[config.mk]
export PLATFORM = asap7
export DESIGN_NAME = usb_sniffer_capture
export DESIGN_NICKNAME = d
export VERILOG_FILES = /design/src/rtl/usb_sniffer_pkg.sv /design/src/rtl/usb_sniffer_capture_q.sv /design/src/rtl/usb_sniffer_capture.sv
export SDC_FILE = /design/constraint.sdc
export NUM_CORES = 1
export LEC_CHECK = 0
export BUFFER_PORTS_ARGS = -buffer_cell BUFx2_ASAP7_75t_R
export CORE_ASPECT_RATIO = 2
export CORE_MARGIN = 2.5
export CORE_UTILIZATION = 55
export CORNER = TC
export DETAILED_ROUTE_END_ITERATION = 6
export PLACE_DENSITY_LB_ADDON = 0.12
export SLEW_MARGIN = 20
export SYNTH_ARGS = -nofsm -noshare
export SYNTH_HDL_FRONTEND = slang
export SYNTH_SLANG_ARGS = --single-unit
[constraint.sdc]
# times in ps, capacitances in fF
create_clock -name clk_i -period 465 [get_ports clk_i]
set_input_delay 46.5 -clock clk_i [delete_from_list [all_inputs] [get_ports clk_i]]
set_output_delay 46.5 -clock clk_i [all_outputs]
set_load 1 [all_outputs]
[src/rtl/usb_sniffer_pkg.sv]
// Shared record encoding, field positions and FSM states for the USB sniffer capture front end.
package usb_sniffer_pkg;

    localparam logic [1:0] REC_LINE  = 2'b00;
    localparam logic [1:0] REC_START = 2'b01;
    localparam logic [1:0] REC_DATA  = 2'b10;
    localparam logic [1:0] REC_END   = 2'b11;

    localparam int REC_TYPE_LSB  = 30;
    localparam int LINE_OVF_BIT  = 18;
    localparam int LINE_LS_LSB   = 16;
    localparam int START_PID_LSB = 16;
    localparam int DATA_CNT_LSB  = 24;
    localparam int END_ERR_BIT   = 16;

    typedef enum logic [1:0] {
        ST_IDLE = 2'd0,
        ST_PID  = 2'd1,
        ST_DATA = 2'd2,
        ST_END  = 2'd3
    } state_t;

    function automatic logic [31:0] mk_line(input logic ovf, input logic [1:0] ls, input logic [15:0] ts);
        logic [31:0] r;
        r = '0;
        r[REC_TYPE_LSB +: 2]  = REC_LINE;
        r[LINE_OVF_BIT]       = ovf;
        r[LINE_LS_LSB +: 2]   = ls;
        r[15:0]               = ts;
        return r;
    endfunction

    function automatic logic [31:0] mk_start(input logic [7:0] pid, input logic [15:0] ts);
        logic [31:0] r;
        r = '0;
        r[REC_TYPE_LSB +: 2]  = REC_START;
        r[START_PID_LSB +: 8] = pid;
        r[15:0]               = ts;
        return r;
    endfunction

    function automatic logic [31:0] mk_data(input logic [1:0] cnt, input logic [23:0] bytes);
        logic [31:0] r;
        r = '0;
        r[REC_TYPE_LSB +: 2]  = REC_DATA;
        r[DATA_CNT_LSB +: 2]  = cnt;
        r[23:0]               = bytes;
        return r;
    endfunction

    function automatic logic [31:0] mk_end(input logic err, input logic [15:0] len);
        logic [31:0] r;
        r = '0;
        r[REC_TYPE_LSB +: 2]  = REC_END;
        r[END_ERR_BIT]        = err;
        r[15:0]               = len;
        return r;
    endfunction

endpackage

[src/rtl/usb_sniffer_capture_q.sv]
// Small register FIFO for log records; an enqueue that finds no room is dropped and flagged.
module usb_sniffer_capture_q #(
    parameter int DEPTH = 4,
    parameter int W     = 32
) (
    input  logic         clk_i,
    input  logic         rst_ni,
    input  logic         enq_i,
    input  logic [W-1:0] data_i,
    input  logic         deq_i,
    output logic [W-1:0] data_o,
    output logic         full_o,
    output logic         empty_o,
    output logic         drop_o
);
    localparam int AW = $clog2(DEPTH);
    localparam logic [AW-1:0] PTR_ONE  = AW'(1);
    localparam logic [AW:0]   CNT_ONE  = (AW+1)'(1);
    localparam logic [AW:0]   CNT_FULL = (AW+1)'(DEPTH);

    logic [W-1:0]  r_mem [DEPTH];
    logic [AW-1:0] r_wptr;
    logic [AW-1:0] r_rptr;
    logic [AW:0]   r_count;
    logic          w_deq;
    logic          w_wr;

    assign full_o  = (r_count == CNT_FULL);
    assign empty_o = (r_count == '0);
    assign data_o  = r_mem[r_rptr];
    assign w_deq   = deq_i & ~empty_o;
    // A full queue still accepts a word when the head leaves in the same cycle.
    assign w_wr    = enq_i & (~full_o | w_deq);
    assign drop_o  = enq_i & full_o & ~w_deq;

    always_ff @(posedge clk_i or negedge rst_ni) begin
        if (!rst_ni) begin
            for (int i = 0; i < DEPTH; i++) r_mem[i] <= '0;
            r_wptr  <= '0;
            r_rptr  <= '0;
            r_count <= '0;
        end else begin
            if (w_wr) begin
                r_mem[r_wptr] <= data_i;
                r_wptr        <= r_wptr + PTR_ONE;
            end
            if (w_deq) r_rptr <= r_rptr + PTR_ONE;
            case ({w_wr, w_deq})
                2'b10:   r_count <= r_count + CNT_ONE;
                2'b01:   r_count <= r_count - CNT_ONE;
                default: r_count <= r_count;
            endcase
        end
    end

endmodule

[src/rtl/usb_sniffer_capture.sv]
// UTMI receive observer: encodes packets and line-state changes into 32-bit log records for the capture FIFO.
module usb_sniffer_capture
    import usb_sniffer_pkg::*;
#(
    parameter int QUEUE_DEPTH = 4,
    parameter int TS_W        = 16
) (
    input  logic        clk_i,
    input  logic        rst_ni,
    input  logic        enable_i,
    input  logic [7:0]  utmi_data_i,
    input  logic        utmi_rxvalid_i,
    input  logic        utmi_rxactive_i,
    input  logic        utmi_rxerror_i,
    input  logic [1:0]  utmi_linestate_i,
    output logic [31:0] data_o,
    output logic        push_o,
    input  logic        accept_i,
    output logic        overflow_o,
    output logic [15:0] drop_count_o
);
    localparam logic [TS_W-1:0] TS_ONE = TS_W'(1);

    state_t          r_state;
    state_t          w_state_nxt;
    logic            r_rxact_d;
    logic [1:0]      r_ls;
    logic [TS_W-1:0] r_ts;
    logic [15:0]     r_len;
    logic            r_err;
    logic [23:0]     r_pack;
    logic [1:0]      r_cnt;
    logic            r_ovf_pend;
    logic            r_overflow;
    logic [15:0]     r_drop_cnt;

    logic            w_rise;
    logic            w_ls_chg;
    logic            w_byte;
    logic            w_err_now;
    logic [15:0]     w_ts16;
    logic            w_enq;
    logic            w_is_line;
    logic            w_reload_ts;
    logic [31:0]     w_rec;
    logic            w_drop;
    logic            w_empty;
    logic            w_full_unused;

    assign w_rise    = utmi_rxactive_i & ~r_rxact_d;
    assign w_ls_chg  = (utmi_linestate_i != r_ls);
    assign w_byte    = utmi_rxactive_i & utmi_rxvalid_i;
    assign w_err_now = r_err | utmi_rxerror_i;
    assign w_ts16    = 16'(r_ts);

    always_ff @(posedge clk_i or negedge rst_ni) begin
        if (!rst_ni) r_state <= ST_IDLE;
        else         r_state <= w_state_nxt;
    end

    always_comb begin
        w_state_nxt = r_state;
        case (r_state)
            ST_IDLE: if (enable_i && w_rise) w_state_nxt = ST_PID;
            ST_PID:  if (!utmi_rxactive_i) w_state_nxt = ST_IDLE;
                     else if (utmi_rxvalid_i) w_state_nxt = ST_DATA;
            ST_DATA: if (!utmi_rxactive_i) w_state_nxt = (r_cnt != 2'd0) ? ST_END : ST_IDLE;
            ST_END:  w_state_nxt = ST_IDLE;
            default: w_state_nxt = ST_IDLE;
        endcase
    end

    always_comb begin
        w_enq       = 1'b0;
        w_is_line   = 1'b0;
        w_reload_ts = 1'b0;
        w_rec       = '0;
        case (r_state)
            ST_IDLE: if (enable_i && !utmi_rxactive_i && w_ls_chg) begin
                w_enq       = 1'b1;
                w_is_line   = 1'b1;
                w_reload_ts = 1'b1;
                w_rec       = mk_line(r_ovf_pend, utmi_linestate_i, w_ts16);
            end
            ST_PID: if (!utmi_rxactive_i) begin
                w_enq = 1'b1;
                w_rec = mk_end(w_err_now, r_len);
            end else if (utmi_rxvalid_i) begin
                w_enq       = 1'b1;
                w_reload_ts = 1'b1;
                w_rec       = mk_start(utmi_data_i, w_ts16);
            end
            ST_DATA: if (!utmi_rxactive_i) begin
                w_enq = 1'b1;
                w_rec = (r_cnt != 2'd0) ? mk_data(r_cnt, r_pack) : mk_end(w_err_now, r_len);
            end else if (utmi_rxvalid_i && r_cnt == 2'd2) begin
                w_enq = 1'b1;
                w_rec = mk_data(2'd3, {utmi_data_i, r_pack[15:0]});
            end
            ST_END: begin
                w_enq = 1'b1;
                w_rec = mk_end(r_err, r_len);
            end
            default: ;
        endcase
    end

    always_ff @(posedge clk_i or negedge rst_ni) begin
        if (!rst_ni) begin
            r_rxact_d <= 1'b0;
            r_ls      <= 2'b00;
            r_ts      <= '0;
        end else begin
            r_rxact_d <= utmi_rxactive_i;
            // A packet starting alongside a line change absorbs the change silently.
            if (r_state == ST_IDLE && enable_i && (!utmi_rxactive_i || w_rise))
                r_ls <= utmi_linestate_i;
            if (w_reload_ts)     r_ts <= TS_ONE;
            else if (r_ts != '1) r_ts <= r_ts + TS_ONE;
        end
    end

    always_ff @(posedge clk_i or negedge rst_ni) begin
        if (!rst_ni) begin
            r_len  <= '0;
            r_err  <= 1'b0;
            r_pack <= '0;
            r_cnt  <= '0;
        end else begin
            if (r_state == ST_IDLE && enable_i && w_rise) begin
                r_len  <= '0;
                r_err  <= 1'b0;
                r_pack <= '0;
                r_cnt  <= '0;
            end
            if ((r_state == ST_PID || r_state == ST_DATA) && utmi_rxerror_i) r_err <= 1'b1;
            if (r_state == ST_PID && w_byte) r_len <= 16'd1;
            if (r_state == ST_DATA && w_byte) begin
                if (r_len != '1) r_len <= r_len + 16'd1;
                case (r_cnt)
                    2'd0: begin r_pack[7:0]  <= utmi_data_i; r_cnt <= 2'd1; end
                    2'd1: begin r_pack[15:8] <= utmi_data_i; r_cnt <= 2'd2; end
                    default: begin r_pack <= '0; r_cnt <= 2'd0; end
                endcase
            end
        end
    end

    always_ff @(posedge clk_i or negedge rst_ni) begin
        if (!rst_ni) begin
            r_ovf_pend <= 1'b0;
            r_overflow <= 1'b0;
            r_drop_cnt <= '0;
        end else begin
            if (w_drop) begin
                r_ovf_pend <= 1'b1;
                r_overflow <= 1'b1;
                if (r_drop_cnt != 16'hFFFF) r_drop_cnt <= r_drop_cnt + 16'd1;
            end else if (w_is_line) begin
                r_ovf_pend <= 1'b0;
            end
        end
    end

    usb_sniffer_capture_q #(
        .DEPTH (QUEUE_DEPTH),
        .W     (32)
    ) u_q (
        .clk_i   (clk_i),
        .rst_ni  (rst_ni),
        .enq_i   (w_enq),
        .data_i  (w_rec),
        .deq_i   (accept_i),
        .data_o  (data_o),
        .full_o  (w_full_unused),
        .empty_o (w_empty),
        .drop_o  (w_drop)
    );

    assign push_o       = ~w_empty;
    assign overflow_o   = r_overflow;
    assign drop_count_o = r_drop_cnt;

endmodule

==> results of run 1 <==
## critical path: stages (launching register included)
cell and delay (ps):
DFFASRHQNx1 91, INVx1 35, OR4x1 56, OR2x2 47
NAND2x1 77, AO222x2 58, OA21x2 25
## metal layers
metal	part of all wire [%]	vias to the layer above	global-route usage (%)
M5	2.7	0	1.79
M1	-	3860	-
M2	34	5994	17.3
M4	9.2	51	1.85
M3	54	570	18.2
M7	0	-	0
M6	0	0	0
## metrics by stage
step	total power, mW	area (um^2)	util (%)	std cells	hold slack, ps
3_5_place_dp	2.05	172	61.7	1455	57.3
5_1_grt	2.53	178	63.8	1489	0.0685
2_1_floorplan	1.86	166	-	1264	25.3
6_report	2.43	178	63.8	1489	2.81
4_1_cts	2.44	178	63.8	1489	0.883
3_3_place_gp	2.04	172	61.7	1455	56.5
## placed cells by master, fill, tap and decap left out, types with 4 or more instances in the layout
cell           n
OAI21x1       48
TIEHIx1      201
AO32x1         9
BUFx6f         6
AND3x1        16
BUFx16f       10
OR4x1         16
OR2x2         35
INVx1        120
AND2x2        22
BUFx8          7
AND4x1        11
AO211x2        4
AO22x2         6
OR3x2          6
TIELOx1        4
AO22x1        14
BUFx3         14
DFFASRHQNx1  201
NOR2x1        27
OA21x2       128
BUFx2         75
XNOR2x2       17
OR3x1         17
OA211x2       33
XNOR2x1        6
AO21x1        66
AO222x2       18
NAND2x1      152
## cell type report
class	instances	area, um^2	area share (%)
Clock inverter	2	0.306	0.172
Multi-Input combinational cell	671	69.7	39.1
Sequential cell	201	76.2	42.8
Tie cell	205	8.97	5.04
Timing Repair Buffer	97	7.89	4.43
Clock buffer	18	4.64	2.60
Inverter	121	5.31	2.98
Tap cell	174	5.07	2.85
## worst max-delay path by stage
stage | startpoint | end
after CTS | r_state[0] | u_q.r_mem[72]
after global routing | r_state[0] | u_q.r_mem[8]
after global placement | r_state[0] | u_q.r_mem[73]
after detailed placement | r_state[0] | u_q.r_mem[72]
after floorplan | drop_count_o[1] | drop_count_o[13]
final | r_state[0] | u_q.r_mem[72]
## power by group through the flow
stage	sequential (mW)	clock, mW	combinational, mW
2_1_floorplan	0.881	0	0.982
3_3_place_gp	0.904	0	1.14
3_5_place_dp	0.906	0	1.15
4_1_cts	0.895	0.394	1.15
5_1_grt	0.908	0.409	1.21
6_report	0.894	0.391	1.14
## cell families after synthesis
family,synth area share (%)
AND/OR/NAND/NOR,17.9
XOR/XNOR,2.61
AO/OA/AOI/OAI,23.9
other,0.0557
buffers and inverters,7.07
flip-flops,48.5
## sequential cells by signal (all words and copies together), names as in the netlist, 3 cells and up
register      flops
u_q.r_mem       112
r_len            16
r_pack           24
u_q.r_count       3
drop_count_o     16
r_ts             16
## timing repair
| action | CTS | global route |
|---|---|---|
| hold buffers | 14 | 0 |
| endpoints found under the hold margin | 80 | 0 |
| setup endpoints to repair | 0 | 0 |
==> impl_metrics.json, run 1 <==
{
  "wl_m2_um": 1130,
  "drt_iter0_markers": 202,
  "crit_type": "flip-flop to flip-flop",
  "gr-usage-all-layers_pct": 8.11,
  "cap_violations": 0,
  "worstReg2RegEnd": "u_q.r_mem[72]",
  "yosys_warnings": 1,
  "fp.dieW_um": 17.0,
  "grt_max_degree": 98,
  "start_kind": "flip-flop",
  "die_area_um2": 490,
  "start_util_pct": 56.3,
  "reg2reg_slack_ps": 48,
  "slew_headroom_pct": 33.8,
  "wl_m3_um": 1780,
  "place.gp.congestion": 0.571,
  "worst_setup_path_end_kind": "flip-flop",
  "clkPwrFrac_pct": 16.1,
  "power_leakage_nw": 120,
  "num_vias": 10475,
  "m4_length_um": 305,
  "swShare_pct": 35.9,
  "grt_pass1_vias": 9475,
  "grt_overflow": 0,
  "clockBufferDepth": 3,
  "final-setup-viol-count": 0,
  "vias_per_cell": 7.03,
  "wl_um": 3300,
  "antenna_left": 0,
  "switchingPower_mw": 0.871,
  "syn-instance-count": 1061,
  "final_hold_viol_count": 0,
  "cts.sinks": 201,
  "synth_top_cell_area_share_pct": 48.5,
  "die_h_um": 28.9,
  "holdPathEnd": "r_rxact_d",
  "yosys.area.top_type": "DFFASRHQNx1",
  "ys_seq_area_share_pct": 48.5,
  "finalMaxSlewViolations": 0,
  "place_hpwl_um": 2370,
  "syn_area_um2": 157,
  "critPathMaxFanout": 18,
  "pwr-share-seq_pct": 36.8,
  "cts_resized": 0,
  "drc": 0,
  "synthTopCellsByCount": "DFFASRHQNx1 (201), NAND2x1 (152), OA21x2 (128), INVx1 (121), AO21x1 (66)",
  "rr_worst_depth": 6,
  "irDropWorstVdd_mv": 3.93,
  "async_flop_share_pct": 100,
  "rsz0062_at_grt": "false",
  "timing.rr.start": "r_state[0]",
  "fillers": 1520,
  "syn_area_per_cell_um2": 0.148,
  "synth.area.top_cells": "DFFASRHQNx1 (49%), NAND2x1 (8.5%), OA21x2 (8.3%)",
  "h-tree-depth": 1,
  "pre_cts_slack_ps": 56.9,
  "cp.required_ps": 524,
  "portBuffers": 62,
  "fin_tns_setup_ps": 0,
  "rows": 87,
  "max_freq_ghz": 2.40,
  "tightest_slew_ps": 212,
  "cts_tree": "built",
  "hold_path_depth": 2,
  "numCtsBuffers": 12,
  "p_int_mw": 1.56,
  "path_clk_slew_ps": 18,
  "nNetsFinal": 1326,
  "setup_slack_ps": 47.6,
  "wl_per_cell_um": 2.22,
  "power_density_nw_per_um2": 13600,
  "clockRootBuffer": "BUFx8",
  "cts_setup_buffers": 0,
  "holdCritPathClass": "input port to flip-flop",
  "n_antenna_cell": 0,
  "core_area_um2": 279,
  "clock_skew_ps": 8.08,
  "synth-main-ff-cell": "DFFASRHQNx1",
  "clock_latency_ps": 81,
  "pin_count": 67,
  "min-delay-start": "utmi_rxactive_i",
  "area_delta_synth_final_pct": 13.4,
  "min_period_over_period_pct": 89.8,
  "synth_seq_cells": 201,
  "combPwrFrac_pct": 47.1,
  "dr.pass1.iters": 4,
  "status": "finished, final reports clean",
  "drive_above_1_share_pct": 30.2,
  "grt_pass1_wl_um": 5180,
  "synth_cell_types": 41,
  "yosysMostFrequentCell": "DFFASRHQNx1",
  "period_needed_ps": 417,
  "worst_ep_arrival_time_ps": 476
}
Power figures use the tool's default switching activity.
==> inputs of run 2 (changes only) <==
- clock period: 465 -> 540 ps (I/O delays scaled with it)
==> impl_metrics.json, run 2 (same netlist as run 1, synthesis figures left out) <==
{
  "status": "finished, final reports clean",
  "cts_tree": "built",
  "final_hold_viol_count": 0,
  "min_period_over_period_pct": 80.1,
  "gr-usage-all-layers_pct": 7.90,
  "clockRootBuffer": "BUFx8",
  "rr_worst_depth": 7,
  "regMostFlops": "u_q.r_mem",
  "largestRegisters": "u_q.r_mem: 112 flops, r_pack: 24 flops",
  "dr.pass1.iters": 4,
  "power_density_nw_per_um2": 11600,
  "numCtsBuffers": 11,
  "grt_pass1_wl_um": 5080,
  "max_freq_ghz": 2.31,
  "holdCritPathClass": "input port to async pin",
  "reg2reg_slack_ps": 107,
  "pin_count": 67,
  "clock_latency_ps": 79,
  "period_needed_ps": 433,
  "crit_type": "flip-flop to flip-flop",
  "num_vias": 10394,
  "drt_iter0_markers": 196,
  "hold_ws_ps": 2.96,
  "top_layer": "M5",
  "drive_above_1_share_pct": 29.2,
  "fin_tns_setup_ps": 0,
  "vias_per_cell": 7.07,
  "design_area_um2": 176,
  "rsz0062_at_grt": "false",
  "clock_skew_ps": 7.93,
  "grt_pass1_vias": 9410,
  "slew_headroom_pct": 26.5,
  "antenna_left": 0,
  "wl_m2_um": 1060,
  "crit_path_end": "u_q.r_mem[67]",
  "cts_resized": 0,
  "critPathMaxFanout": 29,
  "crit_start": "r_state[0]",
  "h-tree-depth": 1,
  "cap_violations": 0,
  "irDropWorstVdd_mv": 3.07,
  "place.gp.congestion": 0.550,
  "place_hpwl_um": 2330,
  "die_h_um": 28.9,
  "fp.dieW_um": 17.0,
  "largest_register_ffs": 112,
  "power_leakage_nw": 117,
  "grt_max_degree": 86,
  "worst_ep_arrival_time_ps": 491,
  "m4_length_um": 319,
  "die_area_um2": 490,
  "final_cell_mix": "DFFASRHQNx1 (201), TIEHIx1 (201), NAND2x1 (152)",
  "finalMaxSlewViolations": 0,
  "nNetsFinal": 1309,
  "start_util_pct": 56.3,
  "cts.sinks": 201,
  "wl_um": 3220,
  "timing.rr.start": "r_state[0]",
  "final-setup-viol-count": 0,
  "start_kind": "flip-flop",
  "wl_m3_um": 1750,
  "rows": 87,
  "tightest_slew_ps": 235,
  "clockBufferDepth": 3,
  "n_antenna_cell": 0,
  "worstReg2RegEnd": "u_q.r_mem[67]",
  "worst_setup_path_end_kind": "flip-flop",
  "cp.required_ps": 598,
  "wl_per_cell_um": 2.19,
  "cts_setup_buffers": 0,
  "grt_overflow": 0,
  "portBuffers": 62,
  "area_delta_synth_final_pct": 11.8,
  "placed_cells": 1448,
  "dpl-instance-area_um2": 171,
  "drc": 0,
  "core_area_um2": 279,
  "fin_cells": 1470,
  "path_clk_slew_ps": 18
}
[run 2: changes by cell type in the layout (fill, tap and decap cells not counted), sizes merged]
cell	before	now
BUF	115	95
INV	123	124
[run 2: critical path, stage by stage, from the launching register on]
cell and delay (ps):
DFFASRHQNx1 92, INVx1 36, OR4x1 56, OR2x2 48
AO211x2 68, BUFx3 58, NAND2x1 19, OA21x2 24
[run 2: worst min-delay path by stage]
stage,start,endpoint,slack [ps]
2_1_floorplan,rst_ni,drop_count_o[0],33
3_3_place_gp,overflow_o,overflow_o,56
3_5_place_dp,overflow_o,overflow_o,56
4_1_cts,utmi_data_i[6],r_pack[14],2
5_1_grt,utmi_data_i[2],r_pack[10],0.8
6_report,rst_ni,u_q.r_mem[106],3
[run 2: cell type report]
type,instances,area [um^2]
multi-input cells,671,69.7
well taps,174,5.07
fillers,1558,103
clock inverters,3,0.292
repair buffers,81,6.56
flip-flops and latches,201,76.2
clock buffers,14,3.54
inverters,121,5.31
tie cells,205,8.97
[run 2: stage by stage]
step / util [%] / power, mW / setup WS [ps]
after CTS: 62.9 / 2.04 / 105
after floorplan: - / 1.60 / 208
after global placement: 61.4 / 1.75 / 124
after global routing: 62.9 / 2.11 / 93.2
after detailed placement: 61.4 / 1.76 / 116
final: 62.9 / 2.03 / 107
[run 2: repair_timing]
| action | CTS | global route |
|---|---|---|
| endpoints found under the setup margin | 0 | 0 |
| hold buffers | 4 | 1 |
| endpoints found under the hold margin | 7 | 1 |
[run 2: routing by layer]
| metal | GRT usage [%] | up-vias |
|---|---|---|
| M2 | 16.6 | 5957 |
| M4 | 1.91 | 53 |
| M1 | - | 3822 |
| M3 | 17.9 | 562 |
| M7 | 0 | - |
| M5 | 1.59 | 0 |
| M6 | 0 | 0 |
[run 2: report_power, final]
part,switching [mW],internal [mW]
Combinational,0.452,0.520
Clock,0.147,0.141
Sequential,0.140,0.631
Total,0.738,1.29
==> inputs of run 3 (changes only) <==
- clock period: 540 -> 420 ps (I/O delays scaled with it)
==> impl_metrics.json, run 3 (same netlist as run 1, synthesis figures left out) <==
{
  "status": "finished, final reports clean",
  "max_freq_ghz": 2.52,
  "min_period_over_period_pct": 94.4,
  "power_leakage_nw": 119,
  "drt_iter0_markers": 145,
  "tightest_slew_ps": 215,
  "cts_setup_buffers": 0,
  "fillers": 1467,
  "place_hpwl_um": 2400,
  "portBuffers": 62,
  "start_util_pct": 56.3,
  "finish.utilization_pct": 63.8,
  "worst_setup_path_end_kind": "flip-flop",
  "p_int_mw": 1.71,
  "cts_tree": "built",
  "drive_above_1_share_pct": 30.2,
  "path_clk_slew_ps": 19,
  "timing.rr.start": "r_state[0]",
  "finalMaxSlewViolations": 0,
  "grt_pass1_wl_um": 5220,
  "crit_start": "r_state[0]",
  "combPwrFrac_pct": 47.4,
  "largestRegisters": "u_q.r_mem: 112 flops, r_pack: 24 flops",
  "crit_slowest_cell": "NAND2x1",
  "rows": 87,
  "swShare_pct": 36.2,
  "clock_skew_ps": 7.88,
  "final-setup-viol-count": 0,
  "fin_tns_setup_ps": 0,
  "gr-usage-all-layers_pct": 8.23,
  "grt_overflow": 0,
  "cp.required_ps": 479,
  "holdCritPathClass": "input port to flip-flop",
  "fp.dieW_um": 17.0,
  "n_antenna_cell": 0,
  "crit_type": "flip-flop to flip-flop",
  "dr.pass1.iters": 4,
  "core_area_um2": 279,
  "pre_cts_slack_ps": 36.8,
  "die_area_um2": 490,
  "clkPwrFrac_pct": 15.7,
  "slowest_delay_ps": 80,
  "period_needed_ps": 396,
  "start_kind": "flip-flop",
  "p_total_mw": 2.67,
  "grt_max_degree": 63,
  "cap_violations": 0,
  "largest_register_ffs": 112,
  "irDropWorstVdd_mv": 4.32,
  "setup_slack_ps": 23.7,
  "area_delta_synth_final_pct": 13.3,
  "die_h_um": 28.9,
  "final_cell_mix": "DFFASRHQNx1 (201), TIEHIx1 (201), NAND2x1 (152)",
  "switchingPower_mw": 0.969,
  "slew_headroom_pct": 32.9,
  "worst_ep_arrival_time_ps": 455,
  "place.gp.congestion": 0.576,
  "path_cells": "INVx1 > OR4x1 > OR2x2 > NAND2x1 > AO222x2 > OA21x2",
  "regMostFlops": "u_q.r_mem",
  "clockBufferDepth": 3,
  "h-tree-depth": 1,
  "critPathMaxFanout": 18,
  "grt_pass1_vias": 9602,
  "antenna_left": 0,
  "final_hold_viol_count": 0,
  "vias_per_cell": 7.05,
  "numCtsBuffers": 12,
  "num_vias": 10496,
  "pin_count": 67,
  "power_density_nw_per_um2": 15000,
  "wl_m2_um": 1080,
  "cts.sinks": 201,
  "drc": 0,
  "m4_length_um": 313,
  "pwr-share-seq_pct": 36.9,
  "wl_um": 3320,
  "nNetsFinal": 1326,
  "clock_latency_ps": 81,
  "top_layer": "M5",
  "wl_per_cell_um": 2.23,
  "min-delay-start": "utmi_linestate_i[1]",
  "wl_m3_um": 1830,
  "clockRootBuffer": "BUFx8",
  "rsz0062_at_grt": "false"
}
run 3: changes by cell type in the layout (fill, tap and decap cells not counted):
cell	previous run	this run
BUFx2	67	79
BUFx3	7	13
BUFx16f	8	10
CKINVDCx16	0	1
INVx4	1	0
INVx5	2	1
run 3: critical path: cells and delay by family, from the launching register on:
kind / cells / cell delay, ps
and+or+nand+nor: 3 / 183
AOI/OAI and AO/OA: 2 / 86
DFF: 1 / 71
buffers and inverters: 1 / 27
run 3: area by class of cell:
cell class	instances	area (um^2)	area share, %
repair buffers	97	7.81	4.39
multi-input cells	671	69.7	39.2
tie cells	205	8.97	5.04
well taps	174	5.07	2.85
flip-flops and latches	201	76.2	42.8
clock buffers	18	4.33	2.43
inverters	121	5.31	2.98
clock inverters	2	0.539	0.303
run 3: worst paths after layout:
path | to | slack (ps) | cells after the start
worst max-delay path | u_q.r_mem[40] | 24 | 6
max in group asynchronous | r_len[0] | 329 | 3
worst min-delay path | r_ls[1] | 4 | 3
worst max register to register | u_q.r_mem[40] | 24 | 6
worst min register to register | overflow_o | 55 | 1
min in group asynchronous | u_q.r_mem[64] | 6 | 3
run 3: stage by stage:
step                hold slack (ps)  cell area (um^2)  instances
detailed placement             56.5               172       1454
global placement               56.8               172       1454
floorplan                      20.8               166       1264
finish                         3.91               178       1489
CTS                            3.82               178       1489
global route                   1.90               178       1489
run 3: routing by layer:
| metal | vias to the layer above | track usage (%) |
|---|---|---|
| M6 | 0 | 0 |
| M4 | 62 | 1.84 |
| M2 | 6013 | 17.1 |
| M5 | 0 | 1.98 |
| M7 | - | 0 |
| M3 | 562 | 18.7 |
| M1 | 3859 | - |
run 3: what timing repair did:
action | CTS | global route
hold endpoints to repair | 67 | 0
resized for setup | 0 | 0
hold buffers | 15 | 0
run 3: power by group through the flow:
stage	registers, mW	clock network [mW]	logic, mW
after floorplan	0.976	0	1.09
after global placement	0.997	0	1.26
after detailed placement	1.00	0	1.27
after CTS	0.988	0.422	1.28
after global routing	1.00	0.438	1.34
final	0.987	0.419	1.27
